`config.mk`:
```
export PLATFORM = ihp-sg13g2
export DESIGN_NAME = mul_seq
export DESIGN_NICKNAME = d
export VERILOG_FILES = /design/src/rtl/alu_pkg.sv /design/src/rtl/alu.sv /design/src/rtl/mul_seq.sv
export SDC_FILE = /design/constraint.sdc
export NUM_CORES = 1
export LEC_CHECK = 0
export ABC_AREA = 1
export ABC_CLOCK_PERIOD_IN_PS = 6880
export BUFFER_PORTS_ARGS = -buffer_cell sg13g2_buf_2
export CORE_MARGIN = 24
export CORE_UTILIZATION = 35
export CTS_BUF_LIST = sg13g2_buf_16
export DETAILED_ROUTE_END_ITERATION = 8
export PLACE_DENSITY_LB_ADDON = 0.3
export SETUP_SLACK_MARGIN = 0.15
export SYNTH_ARGS = -nofsm -noshare
export SYNTH_HDL_FRONTEND = slang
export SYNTH_HIERARCHICAL = 1
export SYNTH_SLANG_ARGS = --single-unit
```
`constraint.sdc`:
```
create_clock -name clk -period 6.88 [get_ports clk]
set_input_delay 0.688 -clock clk [delete_from_list [all_inputs] [get_ports clk]]
set_output_delay 0.688 -clock clk [all_outputs]
set_load 0.01 [all_outputs]
```
`src/rtl/alu_pkg.sv`:
```
// Shared ALU function codes and mul_seq state encoding.
// Imported by alu and mul_seq.
package alu_pkg;

  typedef enum logic [2:0] {
    ALU_ADD  = 3'b000,
    ALU_SUB  = 3'b001,
    ALU_AND  = 3'b010,
    ALU_OR   = 3'b011,
    ALU_XOR  = 3'b100,
    ALU_SHL1 = 3'b101,
    ALU_SHR1 = 3'b110,
    ALU_PASS = 3'b111
  } alu_func_e;

  typedef enum logic [1:0] {
    MS_IDLE  = 2'b00,
    MS_ADD   = 2'b01,
    MS_SHIFT = 2'b10,
    MS_DONE  = 2'b11
  } mul_state_e;

endpackage

```
`src/rtl/alu.sv`:
```
// 32-bit combinational ALU.
// Ports: func (op code), a, b (operands), out (result), c_out (carry/borrow).
module alu
  import alu_pkg::*;
(
  input  alu_func_e   func,
  input  logic [31:0] a,
  input  logic [31:0] b,
  output logic [31:0] out,
  output logic        c_out
);

  logic [32:0] sum;
  logic [32:0] diff;

  assign sum  = {1'b0, a} + {1'b0, b};
  assign diff = {1'b0, a} - {1'b0, b};

  always_comb begin
    out   = '0;
    c_out = 1'b0;
    unique case (func)
      ALU_ADD: begin
        out   = sum[31:0];
        c_out = sum[32];
      end
      ALU_SUB: begin
        out   = diff[31:0];
        c_out = diff[32];
      end
      ALU_AND:  out = a & b;
      ALU_OR:   out = a | b;
      ALU_XOR:  out = a ^ b;
      ALU_SHL1: out = {a[30:0], 1'b0};
      ALU_SHR1: out = {1'b0, a[31:1]};
      ALU_PASS: out = a;
      default: begin
        out   = '0;
        c_out = 1'b0;
      end
    endcase
  end

endmodule

```
`src/rtl/mul_seq.sv`:
```
// Sequential 32x32 unsigned shift-add multiplier on one shared ALU.
// Ports: clk, rst (async high), start, a, b in; busy, done, product out.
module mul_seq
  import alu_pkg::*;
(
  input  logic        clk,
  input  logic        rst,
  input  logic        start,
  input  logic [31:0] a,
  input  logic [31:0] b,
  output logic        busy,
  output logic        done,
  output logic [63:0] product
);

  mul_state_e  state_q;
  mul_state_e  state_d;
  logic [31:0] mcand;
  logic [31:0] hi;
  logic [31:0] lo;
  logic        carry;
  logic [4:0]  count;

  alu_func_e   alu_func;
  logic [31:0] alu_a;
  logic [31:0] alu_b;
  logic [31:0] alu_out;
  logic        alu_c;

  logic        accept;
  logic [31:0] hi_shr;
  logic [31:0] lo_shr;

  alu u_alu (
    .func  (alu_func),
    .a     (alu_a),
    .b     (alu_b),
    .out   (alu_out),
    .c_out (alu_c)
  );

  assign accept = start &&
    (state_q == MS_IDLE || state_q == MS_DONE);

  // carry is the 33rd accumulator bit; it enters at bit 31
  assign hi_shr = {carry, alu_out[30:0]};
  assign lo_shr = {hi[0], lo[31:1]};

  assign busy = (state_q == MS_ADD) ||
                (state_q == MS_SHIFT);
  assign done = (state_q == MS_DONE);

  always_comb begin
    state_d  = state_q;
    alu_func = ALU_ADD;
    alu_a    = '0;
    alu_b    = '0;
    unique case (state_q)
      MS_IDLE: begin
        if (start) state_d = MS_ADD;
      end
      MS_ADD: begin
        alu_func = ALU_ADD;
        alu_a    = hi;
        alu_b    = mcand;
        state_d  = MS_SHIFT;
      end
      MS_SHIFT: begin
        alu_func = ALU_SHR1;
        alu_a    = hi;
        if (count == 5'd31) state_d = MS_DONE;
        else                state_d = MS_ADD;
      end
      MS_DONE: begin
        if (start) state_d = MS_ADD;
        else       state_d = MS_IDLE;
      end
      default: state_d = MS_IDLE;
    endcase
  end

  always_ff @(posedge clk or posedge rst) begin
    if (rst) state_q <= MS_IDLE;
    else     state_q <= state_d;
  end

  always_ff @(posedge clk or posedge rst) begin
    if (rst) begin
      mcand   <= '0;
      hi      <= '0;
      lo      <= '0;
      carry   <= 1'b0;
      count   <= '0;
      product <= '0;
    end else begin
      unique case (state_q)
        MS_IDLE, MS_DONE: begin
          if (accept) begin
            mcand <= a;
            hi    <= '0;
            lo    <= b;
            carry <= 1'b0;
            count <= '0;
          end
        end
        MS_ADD: begin
          if (lo[0]) begin
            hi    <= alu_out;
            carry <= alu_c;
          end else begin
            carry <= 1'b0;
          end
        end
        MS_SHIFT: begin
          hi    <= hi_shr;
          lo    <= lo_shr;
          count <= count + 5'd1;
          if (count == 5'd31)
            product <= {hi_shr, lo_shr};
        end
        default: ;
      endcase
    end
  end

endmodule

```
==> results of run 1 <==
[worst max path at each step]
stage	startpoint	end	slack, ns	cells after the start
after detailed placement	state_q[0]	hi[31]	3.58	32
after CTS	state_q[0]	hi[31]	3.56	32
final	state_q[0]	hi[31]	3.51	32
after global placement	state_q[0]	hi[31]	3.76	32
after floorplan	rst	carry	3.13	1
after global routing	state_q[0]	hi[31]	3.14	33
[stage by stage]
stage	instances	total power, uW
5_1_grt	1999	5480
4_1_cts	1999	5160
3_5_place_dp	1942	3700
6_report	1999	5140
3_3_place_gp	1942	3680
2_1_floorplan	1787	3260
[cell type report]
cell class              count  area, um2  area share
clock buffers              49       2220      0.0886
clock inverters             8       43.5     0.00174
inverters                 254       1420      0.0568
multi-input cells        1266      11100       0.441
flip-flops and latches    168       8230       0.328
tie cells                   3       21.8    0.000868
repair buffers            251       2060      0.0822
[Yosys cell counts]
master / count / area share
a21o_1: 3 / 0.0017
a21oi_1: 119 / 0.049
a21oi_2: 2 / 0.0013
a221oi_1: 22 / 0.015
a22oi_1: 49 / 0.024
and2_1: 7 / 0.0029
and3_1: 1 / 0.00058
buf_1: 33 / 0.011
buf_2: 22 / 0.0091
buf_4: 25 / 0.017
buf_8: 16 / 0.017
dfrbpq_1: 168 / 0.38
inv_1: 239 / 0.059
inv_2: 13 / 0.0043
inv_4: 1 / 0.00050
inv_8: 1 / 0.00083
nand2_1: 388 / 0.13
nand2_2: 53 / 0.026
nand2b_1: 14 / 0.0058
nand2b_2: 4 / 0.0027
nand3_1: 138 / 0.057
nand3b_1: 11 / 0.0064
nand4_1: 12 / 0.0060
nor2_1: 172 / 0.057
nor2_2: 30 / 0.015
nor2b_1: 40 / 0.017
nor2b_2: 1 / 0.00058
nor3_1: 6 / 0.0025
nor4_1: 5 / 0.0025
o21ai_1: 167 / 0.069
tielo: 1 / 0.00033
xnor2_1: 21 / 0.014
xor2_1: 1 / 0.00066
[logic make-up (layout without fill, tap and decap cells)]
| logic type | count (synthesis) | in the layout | synth area share |
|---|---|---|---|
| compound gates | 362 | 362 | 0.160 |
| xor+xnor | 22 | 22 | 0.0146 |
| simple gates | 882 | 882 | 0.330 |
| other cells | 1 | 3 | 0.000331 |
| buf+inv | 350 | 562 | 0.119 |
| flops | 168 | 168 | 0.376 |
[critical path, delay by kind of cell, from the launching register on]
family | cells | cell delay [ns]
and+or+nand+nor | 26 | 1.96
buffers and inverters | 4 | 0.59
xor gates and xnor gates | 1 | 0.39
DFF | 1 | 0.24
AOI/OAI and AO/OA | 1 | 0.09
[sequential cells by signal (all words and copies together) (netlist names)]
name	count
carry	1
count	5
hi	32
lo	32
mcand	32
product	64
state_q	2
[where the power goes]
| part | internal, uW | total (uW) | switching [uW] |
|---|---|---|---|
| registers | 1780 | 1880 | 98.5 |
| clock network | 1030 | 1430 | 396 |
| logic | 616 | 1830 | 1220 |
| total | 3430 | 5140 | 1710 |
[layer usage]
| metal | wire length (um) | vias to the layer above | global-route usage |
|---|---|---|---|
| Metal5 | 39 | - | 0 |
| Metal4 | 2080 | 10 | 0.00163 |
| Metal3 | 23400 | 326 | 0.125 |
| Metal2 | 25700 | 5534 | 0.180 |
| Metal1 | - | 6289 | - |
==> out/qor_table.md, run 1 <==
| Parameter | Reported |
|:---|:---|
| Time the final worst path needs with I/O delays and setup | 3.37 ns |
| Diodes inserted | 0 |
| Required time of the worst setup path | 7.06 ns |
| DPL Wire Length | 40300 um |
| PnR worst setup slack | 3.51 ns |
| Mean post-synth cell area | 12.3 um2 |
| Design area | 25100 um2 |
| Largest net degree at the start of global routing | 25 |
| Number of clock sinks seen by CTS | 168 |
| Final setup violating endpoints | 0 |
| Biggest fanout along the worst timing path | 8 |
| Capture point of the worst reg-to-reg path | hi[31] |
| Static leakage | 2.40 uW |
| Area enclosed by the die boundary | 88900 um2 |
| Register bit total from synthesis | 168 |
| Cts bufs inserted | 49 |
| Post-CTS Setup Bufs | 0 |
| End point of the worst hold path | product[50] |
| Setup slack at placement | 3.58 ns |
| CTS Buffer Depth | 3 |
| Clock tree from TritonCTS | done |
| Wire per inst | 25.7 um |
| Share of layout cells above drive strength 1 | 0.143 |
| Violations in the final reports | max-fanout violations |
| Post-synthesis cell area | 21900 um2 |
| Number of warnings printed during yosys synthesis | 4 |
| Clock Skews | 0.00828 ns |
| Flop-to-flop setup slack | 3.51 ns |
| Most repeated library cell on the critical path | nand2_2 |
| Number of distinct standard cells referenced by the synthesized netlist | 33 |
| Worst voltage drop across the vdd grid | 4160 uV |
| Power per Cell Area | 205 nW/um2 |
| Ports placed on the boundary | 133 |
| Tap cell instance count | 0 |
| Number of slew-limit violations in the final report | 0 |
| First-iteration detailed-routing DRC count | 635 |
| RSZ-0062 raised after global routing | no |
| FMAX | 0.297 GHz |
| Gate Count Post-Synth | 1785 |
| Hold Worst Slack | 0.286 ns |
| Synth-to-Final Area Change | 14.4% |
| Average via count per standard cell | 6.08 |
| Share of the core filled with cells in the final layout | 0.408 |
| Outcome | finished, violations left |
| Core area | 61400 um2 |
| Count of input and output buffers | 132 |
| Leading cell type in the layout, fill and taps excluded | nand2_1 |
| Row Count | 65 |
| Critical path's largest stage delay | 0.39 ns |
| Total global routing track utilization | 0.0753 |
| Highest-delay cell along the critical path | xnor2_1 |
| Count of max-cap constraint violations | 0 |
| Die Width | 298 um |
| Clock transition at path regs | 0.02 ns |
| Total via count in the routed design | 12.2k |
| Fill cell count | 3986 |
| Global-route wire length before repair | 80200 um |
| Initial Util | 0.357 |
| Final Hold Fails | 0 |
| Number of antenna violations at the first check in global routing | 0 |
| Worst Setup Start Kind | flip-flop |
| Clock latency reported for the late side of the worst-skew pair | 0.29 ns |
| Vertical die dimension | 298 um |
| Number of max-fanout violations in the final report | 1 |
| Pre-Repair DR Iteration Count | 7 |
| Count of H-tree levels built during CTS | 5 |
| Final wirelength | 51300 um |
| Number of nets in the final layout | 2060 |
| Hold-critical path depth | 2 |
| Hold path startpoint | product[50] |
| WS Path Type | reg -> reg |
| Register area share after synthesis | 0.376 |
| Worst relative slew slack | 0.530 |
| Slew @ Worst Pin | 1.18 ns |
| Last weighted congestion value of the routability-driven placer | 0.509 |
| Clk Tree Root Cell | buf_16 |
| Number of cells on the worst reg-to-reg path | 32 |
| Leading cell types in the layout, fill and taps excluded | nand2_1 (388), inv_1 (247), nor2_1 (172), dfrbpq_1 (168), o21ai_1 (167) |
| Crit end category | flip-flop |
| Reg-to-Reg Start | state_q[0] |
| Arrival time reported for the critical path endpoint | 3.55 ns |
| Via count of the first global-routing pass | 12.3k |
| Final worst path period share | 0.490 |
| Overall overflow remaining after global route | 0 |
| Accumulated negative setup slack | 0 ns |
| Cell Area, Placed | 22800 um2 |
| Post-cts repair resize count | 0 |
| DR DRC count | 0 |
| Hold-fix buffers, CTS | 0 |
| Detail Route Antenna Nets | 0 |
| Type of the worst min-delay path | reg -> reg |
Note: power is estimated with default switching activity, not from simulation.
==> run 2, diff against run 1 <==
Settings changed: ABC_CLOCK_PERIOD_IN_PS 6880 to 2800.
Clock period 6.88 ns to 2.8 ns, I/O delays scaled along.
==> out/qor_table.md, run 2 (synthesized netlist as in run 1, its figures left out) <==
| Parameter | Reported |
|:---|:---|
| Outcome | finished, violations left |
| Violations in the final reports | max-fanout violations, negative setup slack |
| Area enclosed by the die boundary | 88900 um2 |
| Arrival time reported for the critical path endpoint | 3.06 ns |
| Average via count per standard cell | 6.00 |
| Number of clock sinks seen by CTS | 168 |
| Number of max-fanout violations in the final report | 1 |
| WS Path Type | reg -> reg |
| Detail Route Antenna Nets | 0 |
| Highest-delay cell along the critical path | dfrbpq_2 |
| First-iteration detailed-routing DRC count | 891 |
| Accumulated negative setup slack | -0.151 ns |
| Leading cell types in the layout, fill and taps excluded | nand2_1 (379), inv_1 (244), buf_1 (225), nor2_1 (168), o21ai_1 (167) |
| Power per Cell Area | 500 nW/um2 |
| Core area | 61400 um2 |
| Count of input and output buffers | 132 |
| Wire per inst | 25.6 um |
| Final worst path period share | 1.03 |
| Most repeated library cell on the critical path | buf_1 |
| Total via count in the routed design | 12.7k |
| Clock Skews | 0.00608 ns |
| Clock transition at path regs | 0.03 ns |
| Initial Util | 0.357 |
| Vertical die dimension | 298 um |
| Number of nets in the final layout | 2183 |
| Overall overflow remaining after global route | 0 |
| Share of the core filled with cells in the final layout | 0.425 |
| CTS Buffer Depth | 3 |
| Row Count | 65 |
| Worst voltage drop across the vdd grid | 7500 uV |
| Flip-flop count of the largest register, all copies and words added | 64 |
| RSZ-0062 raised after global routing | yes |
| Pre-Repair DR Iteration Count | 7 |
| FMAX | 0.347 GHz |
| Cts bufs inserted | 49 |
| Biggest register | product |
| Synth-to-Final Area Change | 19.1% |
| Final Hold Fails | 0 |
| Biggest fanout along the worst timing path | 6 |
| Count of H-tree levels built during CTS | 5 |
| Total global routing track utilization | 0.0793 |
| Count of max-cap constraint violations | 0 |
| Diodes inserted | 0 |
| Static leakage | 2.34 uW |
| Clock tree from TritonCTS | done |
| Ports placed on the boundary | 133 |
| Final setup violating endpoints | 5 |
| Last weighted congestion value of the routability-driven placer | 0.502 |
| Number of antenna violations at the first check in global routing | 0 |
| Slew @ Worst Pin | 1.22 ns |
| Clk Tree Root Cell | buf_16 |
| Type of the worst min-delay path | in -> reg |
| DPL Wire Length | 41800 um |
| DR DRC count | 0 |
| Largest net degree at the start of global routing | 25 |
| Final wirelength | 54300 um |
| Required time of the worst setup path | 2.98 ns |
| Critical path's largest stage delay | 0.19 ns |
| Die Width | 298 um |
| Number of slew-limit violations in the final report | 0 |
| Global-route wire length before repair | 83500 um |
| Crit end category | flip-flop |
| Hold Worst Slack | 0.157 ns |
| Tap cell instance count | 0 |
| Share of layout cells above drive strength 1 | 0.153 |
| PnR worst setup slack | -0.0846 ns |
| Clock latency reported for the late side of the worst-skew pair | 0.30 ns |
| Leading cell type in the layout, fill and taps excluded | nand2_1 |
| Worst relative slew slack | 0.512 |
| Overall power consumption | 13000 uW |
| Worst Setup Start Kind | flip-flop |
| Via count of the first global-routing pass | 12.6k |
| Time the final worst path needs with I/O delays and setup | 2.88 ns |
==> run 2: cell types whose count changed in the layout (fill, tap and decap cells not counted), sizes merged <==
cell | before | now
buf | 300 | 423
==> run 2: path summary, 6_finish.rpt <==
| kind | endpoint | startpoint | cells past startpoint | slack, ns |
|---|---|---|---|---|
| setup / recovery | product[36] | state_q[0] | 35 | -0.08 |
| hold / removal | mcand[26] | a[26] | 3 | 0.16 |
| setup reg to reg | product[36] | state_q[0] | 35 | -0.08 |
| hold reg to reg | product[47] | product[47] | 2 | 0.28 |
| max in group asynchronous | count[2] | rst | 6 | 1.64 |
| min in group asynchronous | product[7] | rst | 2 | 0.31 |
==> run 2: repair_timing <==
item                                   CTS  global route
pin swaps                                6            27
gates resized for setup                  7            18
setup buffers                           44            14
hold buffers                             0             0
endpoints found under the hold margin    0             0
setup endpoints to repair               14            32
==> run 2: area by class of cell <==
class	count	area [um2]
Clock buffer	49	2220
Fill cell	3960	35400
Tie cell	3	21.8
Timing Repair Buffer	374	3010
Clock inverter	8	43.5
Multi-Input combinational cell	1266	11100
Inverter	254	1430
Sequential cell	168	8230
==> run 2: stage by stage <==
step,std cells,area [um2],worst slack [ns]
global route,2122,26100,-0.273
finish,2122,26100,-0.0846
detailed placement,2007,23300,-0.00805
floorplan,1787,22000,0.156
CTS,2108,25900,0.120
global placement,2007,23300,0.116
==> run 2: power by group <==
part           internal (uW)  switching (uW)
clock network           2540             998
registers               4370             243
logic                   1730            3150
total                   8650            4390
==> run 2: worst max-delay path: cells and delay by family, from the launching register on <==
kind,cells,cell delay [ns]
buffers and inverters,27,1.83
AND/OR/NAND/NOR,5,0.47
flip-flops,1,0.19
AO/OA/AOI/OAI,2,0.14
XOR/XNOR,1,0.14
==> run 2: metal layers <==
| layer | vias up | track usage | wire, um |
|---|---|---|---|
| Metal1 | 6531 | - | - |
| Metal2 | 5732 | 0.192 | 27100 |
| Metal3 | 463 | 0.131 | 24300 |
| Metal4 | 8 | 0.000719 | 2920 |
| Metal5 | - | 0 | 47 |
